## src/rtl/loader_pkg.sv

```systemverilog
`default_nettype none
// ============================================================================
//  Module   : loader_pkg
//  Brief    : Shared states and constants for the UART instruction-memory loader.
//  Revision : 1.0
// ============================================================================
package loader_pkg;

  typedef enum logic [2:0] {
    IDLE  = 3'd0,
    COUNT = 3'd1,
    DATA  = 3'd2,
    CHECK = 3'd3,
    DONE  = 3'd4,
    ERR   = 3'd5
  } state_e;

  localparam logic [7:0]  SYNC_BYTE = 8'hA5;
  localparam logic [31:0] NOP_INSN  = 32'h0000_0013;

endpackage
`default_nettype wire

```

## src/rtl/loader_word_pack.sv

```systemverilog
`default_nettype none
// ============================================================================
//  Module   : loader_word_pack
//  Brief    : Packs a byte stream LSB-first into 32-bit words.
//  Revision : 1.0
// ============================================================================
module loader_word_pack (
  input  logic        clk_i,
  input  logic        rst_n_i,
  input  logic        byte_valid_i,
  input  logic        clear_i,
  input  logic [7:0]  byte_i,
  output logic [31:0] word_o,
  output logic        word_ready_o
);

  logic [31:0] word_q, word_d;
  logic [1:0]  idx_q, idx_d;

  always_comb begin
    word_d = word_q;
    idx_d  = idx_q;
    if (clear_i) begin
      word_d = '0;
      idx_d  = '0;
    end else if (byte_valid_i) begin
      word_d[8*idx_q +: 8] = byte_i;
      idx_d                = idx_q + 2'd1;
    end
  end

  // The completed word includes the byte arriving this cycle.
  assign word_o       = word_d;
  assign word_ready_o = byte_valid_i && !clear_i && (idx_q == 2'd3);

  always_ff @(posedge clk_i) begin
    if (!rst_n_i) begin
      word_q <= '0;
      idx_q  <= '0;
    end else begin
      word_q <= word_d;
      idx_q  <= idx_d;
    end
  end

endmodule
`default_nettype wire

```

## src/rtl/uart_imem_loader.sv

```systemverilog
`default_nettype none
// ============================================================================
//  Module   : uart_imem_loader
//  Brief    : Frames UART bytes into words and writes them to instruction memory.
//             Optional inter-byte timeout enabled by macro LOADER_TIMEOUT_EN.
//  Revision : 1.0
// ============================================================================
module uart_imem_loader
  import loader_pkg::*;
#(
  parameter int MEM_WORDS      = 20,
  parameter int TIMEOUT_CYCLES = 1_000_000
) (
  input  logic        CLK,
  input  logic        RST_N,
  input  logic        rx_valid,
  input  logic [7:0]  rx_data,
  output logic        WE,
  output logic [31:0] A,
  output logic [31:0] WD,
  output logic        core_hold,
  output logic        busy,
  output logic        done,
  output logic        err
);

  localparam int         IDX_W = (MEM_WORDS > 1) ? $clog2(MEM_WORDS) : 1;
  localparam logic [7:0] MAX_N = 8'(MEM_WORDS);

  state_e           state_q, state_d;
  logic [7:0]       count_q, count_d;
  logic [IDX_W-1:0] widx_q, widx_d;
  logic [7:0]       csum_q, csum_d;
  logic             we_q, we_d;
  logic [31:0]      a_q, a_d;
  logic [31:0]      wd_q, wd_d;
  logic             hold_q, hold_d;
  logic             done_q, done_d;
  logic             err_q, err_d;

  logic             in_frame;
  logic             timeout;
  logic             pack_valid;
  logic             pack_clear;
  logic             word_ready;
  logic [31:0]      pack_word;
  logic             last_word;

  assign in_frame   = (state_q == COUNT) || (state_q == DATA) || (state_q == CHECK);
  assign pack_valid = rx_valid && (state_q == DATA);
  assign last_word  = (8'(widx_q) == (count_q - 8'd1));

  loader_word_pack u_pack (
    .clk_i        (CLK),
    .rst_n_i      (RST_N),
    .byte_valid_i (pack_valid),
    .clear_i      (pack_clear),
    .byte_i       (rx_data),
    .word_o       (pack_word),
    .word_ready_o (word_ready)
  );

`ifdef LOADER_TIMEOUT_EN
  logic [31:0] tmo_q, tmo_d;

  // Reloads on every accepted byte; only advances while a frame is open.
  always_comb begin
    tmo_d = '0;
    if (in_frame && !rx_valid) begin
      tmo_d = tmo_q + 32'd1;
    end
  end

  assign timeout = in_frame && !rx_valid && (tmo_q == 32'(TIMEOUT_CYCLES - 1));

  always_ff @(posedge CLK) begin
    if (!RST_N) begin
      tmo_q <= '0;
    end else begin
      tmo_q <= tmo_d;
    end
  end
`else
  logic unused_timeout_cfg;
  assign unused_timeout_cfg = (TIMEOUT_CYCLES == 0);
  assign timeout            = 1'b0;
`endif

  always_comb begin
    state_d    = state_q;
    count_d    = count_q;
    widx_d     = widx_q;
    csum_d     = csum_q;
    we_d       = 1'b0;
    a_d        = a_q;
    wd_d       = wd_q;
    hold_d     = hold_q;
    done_d     = done_q;
    err_d      = err_q;
    pack_clear = 1'b0;

    unique case (state_q)
      IDLE: begin
        if (rx_valid && (rx_data == SYNC_BYTE)) begin
          state_d = COUNT;
          done_d  = 1'b0;
          err_d   = 1'b0;
          hold_d  = 1'b1;
        end
      end
      COUNT: begin
        if (timeout) begin
          state_d = ERR;
        end else if (rx_valid) begin
          if ((rx_data != 8'd0) && (rx_data <= MAX_N)) begin
            count_d    = rx_data;
            widx_d     = '0;
            csum_d     = '0;
            pack_clear = 1'b1;
            state_d    = DATA;
          end else begin
            state_d = ERR;
          end
        end
      end
      DATA: begin
        if (timeout) begin
          state_d = ERR;
        end else if (rx_valid) begin
          csum_d = csum_q ^ rx_data;
          if (word_ready) begin
            we_d = 1'b1;
            a_d  = 32'(widx_q) << 2;
            wd_d = pack_word;
            if (last_word) begin
              state_d = CHECK;
            end else begin
              widx_d = widx_q + IDX_W'(1);
            end
          end
        end
      end
      CHECK: begin
        if (timeout) begin
          state_d = ERR;
        end else if (rx_valid) begin
          state_d = (rx_data == csum_q) ? DONE : ERR;
        end
      end
      DONE:    state_d = IDLE;
      ERR:     state_d = IDLE;
      default: state_d = IDLE;
    endcase

    // DONE and ERR each last one cycle, so these fire only on entry.
    if (state_d == DONE) begin
      done_d = 1'b1;
      hold_d = 1'b0;
    end
    if (state_d == ERR) begin
      err_d = 1'b1;
    end
  end

  always_ff @(posedge CLK) begin
    if (!RST_N) begin
      state_q <= IDLE;
      count_q <= '0;
      widx_q  <= '0;
      csum_q  <= '0;
      we_q    <= 1'b0;
      a_q     <= '0;
      wd_q    <= '0;
      hold_q  <= 1'b1;
      done_q  <= 1'b0;
      err_q   <= 1'b0;
    end else begin
      state_q <= state_d;
      count_q <= count_d;
      widx_q  <= widx_d;
      csum_q  <= csum_d;
      we_q    <= we_d;
      a_q     <= a_d;
      wd_q    <= wd_d;
      hold_q  <= hold_d;
      done_q  <= done_d;
      err_q   <= err_d;
    end
  end

  assign WE        = we_q;
  assign A         = a_q;
  assign WD        = wd_q;
  assign core_hold = hold_q;
  assign busy      = in_frame;
  assign done      = done_q;
  assign err       = err_q;

endmodule
`default_nettype wire

```

## config.mk

```make
export PLATFORM = asap7
export DESIGN_NAME = uart_imem_loader
export DESIGN_NICKNAME = d
export VERILOG_FILES = /design/src/rtl/loader_pkg.sv /design/src/rtl/loader_word_pack.sv /design/src/rtl/uart_imem_loader.sv
export SDC_FILE = /design/constraint.sdc
export NUM_CORES = 1
export LEC_CHECK = 0
export BUFFER_PORTS_ARGS = -buffer_cell BUFx2_ASAP7_75t_R
export CORE_UTILIZATION = 62
export CORNER = BC
export CTS_CLUSTER_DIAMETER = 40
export DETAILED_ROUTE_END_ITERATION = 10
export PLACE_DENSITY = 0.95
export SYNTH_ARGS = -nofsm -noshare
export SYNTH_HDL_FRONTEND = slang
export SYNTH_SLANG_ARGS = --single-unit
```

## constraint.sdc

```tcl
# times in ps, capacitances in fF
create_clock -name CLK -period 566 [get_ports CLK]
set_input_delay 28.3 -clock CLK [delete_from_list [all_inputs] [get_ports CLK]]
set_output_delay 28.3 -clock CLK [all_outputs]
set_load 1 [all_outputs]
```

==> results of run 1 <==
-- critical path, stage by stage, from the launching register on --
cell and delay [ps]:
DFFHQNx1 56, INVx1 24, OR3x1 63, OR3x1 75, AND2x4 33, AOI211x1 22
AND5x1 34, AO21x2 13
-- Yosys cell counts --
| master | instances |
|---|---|
| OA21x2 | 35 |
| OR2x2 | 5 |
| XNOR2x2 | 13 |
| NOR2x1 | 12 |
| AND2x4 | 1 |
| AO21x2 | 1 |
| OR5x1 | 1 |
| AND3x1 | 33 |
| BUFx2 | 65 |
| OA211x2 | 35 |
| NOR3x1 | 2 |
| BUFx6f | 3 |
| AO31x2 | 2 |
| XOR2x2 | 2 |
| INVx1 | 57 |
| AND5x1 | 3 |
| AND4x1 | 4 |
| OR3x1 | 12 |
| BUFx3 | 4 |
| AO221x1 | 3 |
| NAND2x1 | 48 |
| DFFHQNx1 | 91 |
| AO21x1 | 6 |
| TIELOx1 | 1 |
| OAI21x1 | 17 |
| AO32x1 | 2 |
| OR4x1 | 19 |
| AND2x2 | 41 |
| AOI211x1 | 1 |
| AO211x2 | 1 |
-- final cells by class --
| cell class | instances | area, um^2 | area share, % |
|---|---|---|---|
| multi-input combinational | 299 | 30.7 | 44.8 |
| sequential | 91 | 26.5 | 38.7 |
| tie | 27 | 1.18 | 1.72 |
| inverter | 57 | 2.49 | 3.63 |
| clock buffer | 14 | 1.47 | 2.15 |
| timing repair buffer | 53 | 3.88 | 5.65 |
| tap | 74 | 2.16 | 3.15 |
| clock inverter | 2 | 0.175 | 0.255 |
-- routing by layer --
layer / vias up / track usage, % / routed length [um]
M5: 0 / 3.43 / 48
M4: 55 / 2.97 / 133
M2: 2272 / 20.4 / 409
M6: 0 / 0 / 0
M7: - / 0 / 0
M3: 282 / 19.1 / 550
M1: 1699 / - / -
-- final timing paths --
| kind | from | slack (ps) | cells after the start | to |
|---|---|---|---|---|
| hold / removal | rx_data[6] | 6 | 2 | u_pack.word_q[14] |
| hold reg to reg | count_q[7] | 39 | 1 | count_q[7] |
| setup / recovery | state_q[0] | 233 | 7 | widx_q[4] |
| setup reg to reg | state_q[0] | 233 | 7 | widx_q[4] |
-- report_power, final --
group | internal [mW] | switching, mW | total (mW)
Combinational | 0.00420 | 0.0109 | 0.0151
Clock | 0.0604 | 0.0835 | 0.144
Sequential | 0.241 | 0.0000570 | 0.241
-- state kept, by name (all words and copies together) (netlist names) --
name and count:
WD 32, u_pack.word_q 24, count_q 8, csum_q 8
A 5, widx_q 5, state_q 3, u_pack.idx_q 2
WE 1, core_hold 1, done 1, err 1
-- per-stage QoR --
step	cell area (um^2)	total power, mW
2_1_floorplan	66.4	0.269
3_3_place_gp	67.0	0.265
3_5_place_dp	67.0	0.265
4_1_cts	68.6	0.400
5_1_grt	68.6	0.408
6_report	68.6	0.400
-- kinds of logic after synthesis --
group,Yosys count
AOI/OAI and AO/OA,103
and+or+nand+nor,181
DFF,91
buffers and inverters,129
other,1
xor gates and xnor gates,15
==> impl_metrics.tcl, run 1 <==
set metrics [dict create \
    p_leak_nw 44.7 \
    ir_drop_mv 1.87 \
    final_cells 617 \
    synth_area_leaders "DFFHQNx1, BUFx2, NAND2x1" \
    firstDrtPassIters 4 \
    vias 4308 \
    rows 37 \
    nets 549 \
    routed_wl_um 1140 \
    drtAntennaViolNets 0 \
    tightestPinTransition_ps 158 \
    clk_pin_slew_worst_paths_ps 33 \
    relSlewSlack_pct 50.5 \
    setup_violations 0 \
    synth_top_area_share_pct 40.6 \
    min_period_ps 333 \
    num_io_pins 80 \
    grt_overflow_total 0 \
    maxCapViolCount 0 \
    p_per_area_nw_per_um2 5830 \
    clockBufferDepth 2 \
    place_congestion 0.539 \
    fp.coreArea_um2 102 \
    hold_path.class "in -> reg" \
    yosys_warnings 1 \
    fin_skew_ps 4.59 \
    final_cell_mix "DFFHQNx1, BUFx2, INVx1, NAND2x1, AND2x2" \
    synth-compound-area-share_pct 18.1 \
    preCtsSetupSlack_ps 236 \
    htreeDepth 3 \
    grt_pass1_vias 4186 \
    clock_latency_ps 50 \
    drc 0 \
    post_cts_resized 0 \
    hpwlAfterDp_um 799 \
    status "finished clean" \
    cp-start-kind "flop" \
    die_height_um 12.3 \
    finalCritPeriodShare_pct 58.9 \
    cts.hold.buffers_added 0 \
    clock.fmax_mhz 3000 \
    synth_simple_gate_area_share_pct 25.3 \
    grt_max_degree 63 \
    cp.arrival_ps 376 \
    slew_viol_final 0 \
    syn_inst 520 \
    setup.worst_path.class "reg -> reg" \
    placed_cells 601 \
    fill_cells 510 \
    via_per_inst 6.98 \
    cts_setup_buffers 0 \
    insertedDiodeCount 0 \
    synth_comb_area_leader "simple AND/OR/NAND/NOR gates" \
    synth-xor-area-share_pct 3.68 \
    yosys.cell_types.count 30 \
    synth_area_um2 65.3 \
    grtUsageTotal_pct 9.41 \
    setup_slack_ps 233 \
    final_common_cell "DFFHQNx1" \
    clock-root-buffer "BUFx2" \
    fin_setup_tns_ps 0 \
    worstPathMaxFanout 23 \
    synth-adder-area-share_pct 0 \
    fin_worst_hold_slack_ps 6.01 \
    syn_to_final_growth_pct 5.05 \
    hold_violations 0 \
    routedWlPerCell_um 1.85 \
    seq_area_frac_synth_pct 40.6 \
    synth_area_per_cell_um2 0.126 \
    worst_ep_required_time_ps 609 \
    numCtsBuffers 9 \
    end_kind "flop" \
    fp.dieArea_um2 150 \
    start_util_pct 64.0 \
    io_buffers 52 \
    cts_tree "done" \
    postLayoutCoreUtil_pct 67.3 \
    dieWidth_um 12.3 \
    drtIter0Drc 70 \
    grt_pass1_wl_um 1860 \
    cts_sinks 91 \
    drive_gt1_share_pct 37.8 \
    ys_ff_latch 91 \
    grt_setup_unrepaired "no" \
    synth_largest_area_cell "DFFHQNx1" \
]
No activity file was read; power rests on OpenSTA's default activity.
==> run 2, diff against run 1 <==
- CORE_UTILIZATION: 62 -> 57
- PLACE_DENSITY: 0.95 -> 0.93
- clock period: 566 -> 330 ps (I/O delays scaled with it)
==> impl_metrics.tcl, run 2 (same netlist as run 1, synthesis figures left out) <==
set metrics [dict create \
    placed_cells 611 \
    cpLargestDelayFamily "simple AND/OR/NAND/NOR gates" \
    preCtsSetupSlack_ps 67.6 \
    largest_reg_flops 32 \
    rrSetupSlack_ps 66 \
    ir_drop_mv 3.79 \
    final_cells 636 \
    p_per_area_nw_per_um2 10200 \
    worst_ep_required_time_ps 372 \
    crit_top_cell "OR3x1" \
    p_leak_nw 46.2 \
    final_cell_mix "DFFHQNx1, BUFx2, INVx1, NAND2x1, AND2x2" \
    cp-start-kind "flop" \
    routedWlPerCell_um 1.83 \
    numCtsBuffers 9 \
    hold_path_depth 3 \
    setup.worst_path.class "reg -> reg" \
    maxCapViolCount 0 \
    crit_slowest_cell "DFFHQNx1" \
    finalCritPeriodShare_pct 79.9 \
    fin_worst_hold_slack_ps 7.87 \
    hold-path-endpoint "u_pack.word_q[6]" \
    min_period_ps 264 \
    relSlewSlack_pct 62.3 \
    critPathMaxStageDelay_ps 56 \
    start_util_pct 58.3 \
    grt_setup_unrepaired "no" \
    grt_pass1_vias 4121 \
    final_common_cell "DFFHQNx1" \
    insertedDiodeCount 0 \
    worstPathMaxFanout 20 \
    fp.dieArea_um2 161 \
    clock-root-buffer "BUFx4" \
    reg2regPathDepth 8 \
    crit_path_cell_trace "INVx1 -> OR3x1 -> BUFx3 -> OR3x1 -> AND2x4 -> AOI211x1 -> AND5x1 -> AO21x2" \
    drtIter0Drc 173 \
    fp.coreArea_um2 112 \
    end_kind "flop" \
    grt_overflow_total 0 \
    htreeDepth 3 \
    reg2reg_to "widx_q[4]" \
    hpwlAfterDp_um 844 \
    drc 0 \
    clock_latency_ps 50 \
    syn_to_final_growth_pct 8.10 \
    cts_sinks 91 \
    postLayoutCoreUtil_pct 63.0 \
    vias 4357 \
    place_congestion 0.568 \
    clk_pin_slew_worst_paths_ps 23 \
    setup_slack_ps 66.5 \
    grt_max_degree 62 \
    dieWidth_um 12.7 \
    tightestPinTransition_ps 121 \
    nets 564 \
    clock.fmax_mhz 3790 \
    crit_buf_inv 2 \
    routed_wl_um 1170 \
    status "finished clean" \
    via_per_inst 6.85 \
    drive_gt1_share_pct 39.4 \
    worstHoldStart "rx_data[6]" \
    cts_tree "done" \
    clockBufferDepth 2 \
    fin_setup_tns_ps 0 \
    fin_skew_ps 4.75 \
    hold_violations 0 \
    firstDrtPassIters 3 \
    num_io_pins 80 \
    r2r_start "state_q[0]" \
    cp.arrival_ps 305 \
    grt_pass1_wl_um 1930 \
    die_height_um 12.7 \
    grtUsageTotal_pct 9.02 \
    slew_viol_final 0 \
    drtAntennaViolNets 0 \
    io_buffers 52 \
    setup_violations 0 \
    rows 39 \
    hold_path.class "in -> reg" \
]
==> run 2: changes by cell type in the layout (fill, tap and decap cells not counted), sizes merged <==
cell | previous run | this run
INV | 59 | 60
CKINVDC | 0 | 2
BUF | 67 | 79
==> run 2: report_power, final <==
part	internal (mW)	switching (mW)
logic	0.00923	0.0189
registers	0.412	0.0000991
clock network	0.122	0.159
==> run 2: final cells by class <==
cell class | count | area [um^2]
Clock inverter | 5 | 0.919
Sequential cell | 91 | 26.5
Multi-Input combinational cell | 299 | 30.7
Inverter | 57 | 2.49
Tap cell | 78 | 2.27
Clock buffer | 11 | 1.43
Timing Repair Buffer | 68 | 5.06
Tie cell | 27 | 1.18
Fill cell | 553 | 41.4
==> run 2: worst register-to-register path, stage by stage (launching register included) <==
cell,delay (ps)
DFFHQNx1,56
INVx1,25
OR3x1,30
BUFx3,28
OR3x1,30
AND2x4,18
AOI211x1,22
AND5x1,34
AO21x2,13
==> run 2: timing repair <==
action,CTS,global route
setup buffers,0,0
setup endpoints to repair,0,0
hold endpoints to repair,21,3
hold buffers,7,2
gates resized for setup,0,0
==> run 2: how the worst max path moves through the flow <==
stage	from	endpoint	slack (ps)	cells after the start
floorplan	state_q[0]	WD[23]	91	9
global placement	state_q[0]	widx_q[4]	71	8
detailed placement	state_q[0]	widx_q[4]	68	8
CTS	state_q[0]	widx_q[4]	69	8
global route	state_q[0]	widx_q[4]	62	8
finish	state_q[0]	widx_q[4]	66	8
==> run 2: per-stage QoR <==
stage | total power, mW | area, um^2
2_1_floorplan | 0.461 | 66.4
3_3_place_gp | 0.455 | 67.6
3_5_place_dp | 0.455 | 67.6
4_1_cts | 0.721 | 70.5
5_1_grt | 0.737 | 70.6
6_report | 0.722 | 70.6
==> run 2: routing by layer <==
layer	wire, um	vias to the layer above	GRT usage [%]
M1	-	1729	-
M2	430	2310	20.0
M3	578	271	18.3
M4	125	47	3.52
M5	31	0	2.22
M6	0	0	0
M7	0	-	0
==> run 3, diff against run 2 <==
- CORE_UTILIZATION: 57 -> 52
- PLACE_DENSITY: 0.93 -> 0.9
- clock period: 330 -> 220 ps (I/O delays scaled with it)
==> impl_metrics.tcl, run 3 (same netlist as run 1, synthesis figures left out) <==
set metrics [dict create \
    status "finished, violations left" \
    violations "negative setup slack" \
    worstPathMaxFanout 4 \
    drive_gt1_share_pct 42.7 \
    fin_worst_hold_slack_ps 3.57 \
    grt_pass1_vias 4330 \
    clock-root-buffer "BUFx4" \
    clockBufferDepth 2 \
    nets 590 \
    fin_skew_ps 3.44 \
    drc 0 \
    min_period_ps 221 \
    clk_pin_slew_worst_paths_ps 20 \
    postLayoutCoreUtil_pct 59.0 \
    switchingPower_uw 244 \
    cp.arrival_ps 262 \
    insertedDiodeCount 0 \
    grt_max_degree 62 \
    syn_to_final_growth_pct 11.9 \
    crit_slowest_cell "DFFHQNx1" \
    io_buffers 52 \
    numCtsBuffers 9 \
    cts_tree "done" \
    via_per_inst 6.87 \
    routedWlPerCell_um 1.80 \
    drtIter0Drc 87 \
    grt_overflow_total 0 \
    tightestPinTransition_ps 107 \
    grt_setup_unrepaired "yes" \
    clockPowerShare_pct 38.8 \
    largest_reg_flops 32 \
    cp-start-kind "flop" \
    fp.dieArea_um2 174 \
    drtAntennaViolNets 0 \
    maxCapViolCount 0 \
    crit_path_cell_trace "AND4x2 -> XOR2x2 -> AO221x1 -> OA21x2 -> AOI211x1 -> XNOR2x2 -> AND2x2" \
    intPower_uw 849 \
    final_cell_mix "DFFHQNx1, BUFx2, INVx1, NAND2x1, AND2x2" \
    final_common_cell "DFFHQNx1" \
    num_io_pins 80 \
    rows 41 \
    fp.coreArea_um2 124 \
    p_leak_nw 50.5 \
    cts_setup_buffers 0 \
    worst_ep_required_time_ps 261 \
    die_height_um 13.2 \
    hpwlAfterDp_um 876 \
    htreeDepth 3 \
    switching_share_pct 22.3 \
    final_cells 665 \
    end_kind "flop" \
    cts_sinks 91 \
    p_per_area_nw_per_um2 15000 \
    placed_cells 644 \
    slew_viol_final 0 \
    clock.fmax_mhz 4530 \
    vias 4570 \
    setup_violations 1 \
    rrSetupSlack_ps -1 \
    crit_buf_inv 0 \
    ir_drop_mv 7.54 \
    start_util_pct 52.8 \
    pwr-share-comb_pct 4.5 \
    grt_pass1_wl_um 1960 \
    firstDrtPassIters 4 \
    relSlewSlack_pct 66.4 \
    dieWidth_um 13.2 \
    place_congestion 0.584 \
    cpLargestDelayFamily "compound AO/OA/AOI/OAI gates" \
    setup_slack_ps -0.965 \
    setup.worst_path.class "reg -> reg" \
    hold_path.class "in -> reg" \
    power_frac_seq_pct 56.7 \
    critPathMaxStageDelay_ps 49 \
    routed_wl_um 1200 \
    finalCritPeriodShare_pct 100 \
    clock_latency_ps 49 \
    hold_violations 0 \
    grtUsageTotal_pct 8.47 \
    fill_cells 624 \
]
run 3: cell count changes in the layout (fill, tap and decap cells not counted), moves of 2 or more:
cell,delta
DFFHQNx2,+2
BUFx2,-3
BUFx6f,+6
DFFHQNx1,-2
BUFx3,+23
run 3: repair_timing:
item / in CTS / in global routing
endpoints found under the setup margin: 0 / 2
hold buffers: 5 / 1
resized for setup: 0 / 1
endpoints found under the hold margin: 12 / 3
run 3: power by group through the flow:
stage	Combinational [mW]	Sequential, mW	Clock (mW)
final	0.0492	0.619	0.424
after global routing	0.0517	0.619	0.445
after CTS	0.0482	0.619	0.427
after detailed placement	0.0462	0.644	0
after global placement	0.0458	0.644	0
after floorplan	0.0464	0.644	0
run 3: worst reg2reg max path, stage by stage (launching register included):
cell and delay (ps):
DFFHQNx1 49, AND4x2 33, XOR2x2 26, AO221x1 18
OA21x2 21, AOI211x1 26, XNOR2x2 27, AND2x2 14
run 3: worst paths after layout:
path,cells past startpoint,to,start
worst max-delay path,7,widx_q[1],count_q[1]
worst min-delay path,3,u_pack.word_q[15],rx_data[7]
worst max register to register,7,widx_q[1],count_q[1]
worst min register to register,1,count_q[6],count_q[6]
run 3: cell type report:
cell class                 count  area (um^2)  share of cell area, %
tie                           27         1.18                   1.62
tap                           82         2.39                   3.27
clock inverter                 2        0.175                  0.240
inverter                      57         2.51                   3.43
multi-input combinational    299         30.7                   42.1
clock buffer                  13         1.78                   2.44
sequential                    91         26.6                   36.4
timing repair buffer          94         7.73                   10.6
run 3: per-layer routing:
metal	wire length, um	track usage, %	vias up
M2	440	18.5	2437
M4	143	3.62	57
M1	-	-	1780
M7	0	0	-
M3	582	16.9	296
M6	0	0	0
M5	33	2.39	0
run 3: through the flow:
step | TNS, ps | worst slack [ps] | instance area (um^2) | total power, mW
6_report | -0.965 | -0.965 | 73.0 | 1.09
5_1_grt | -3.63 | -3.23 | 73.0 | 1.12
4_1_cts | 0 | 0.506 | 73.0 | 1.09
2_1_floorplan | -0.869 | -0.869 | 66.6 | 0.691
3_5_place_dp | -3.09 | -2.57 | 70.6 | 0.691
3_3_place_gp | 0 | 1.98 | 70.6 | 0.690
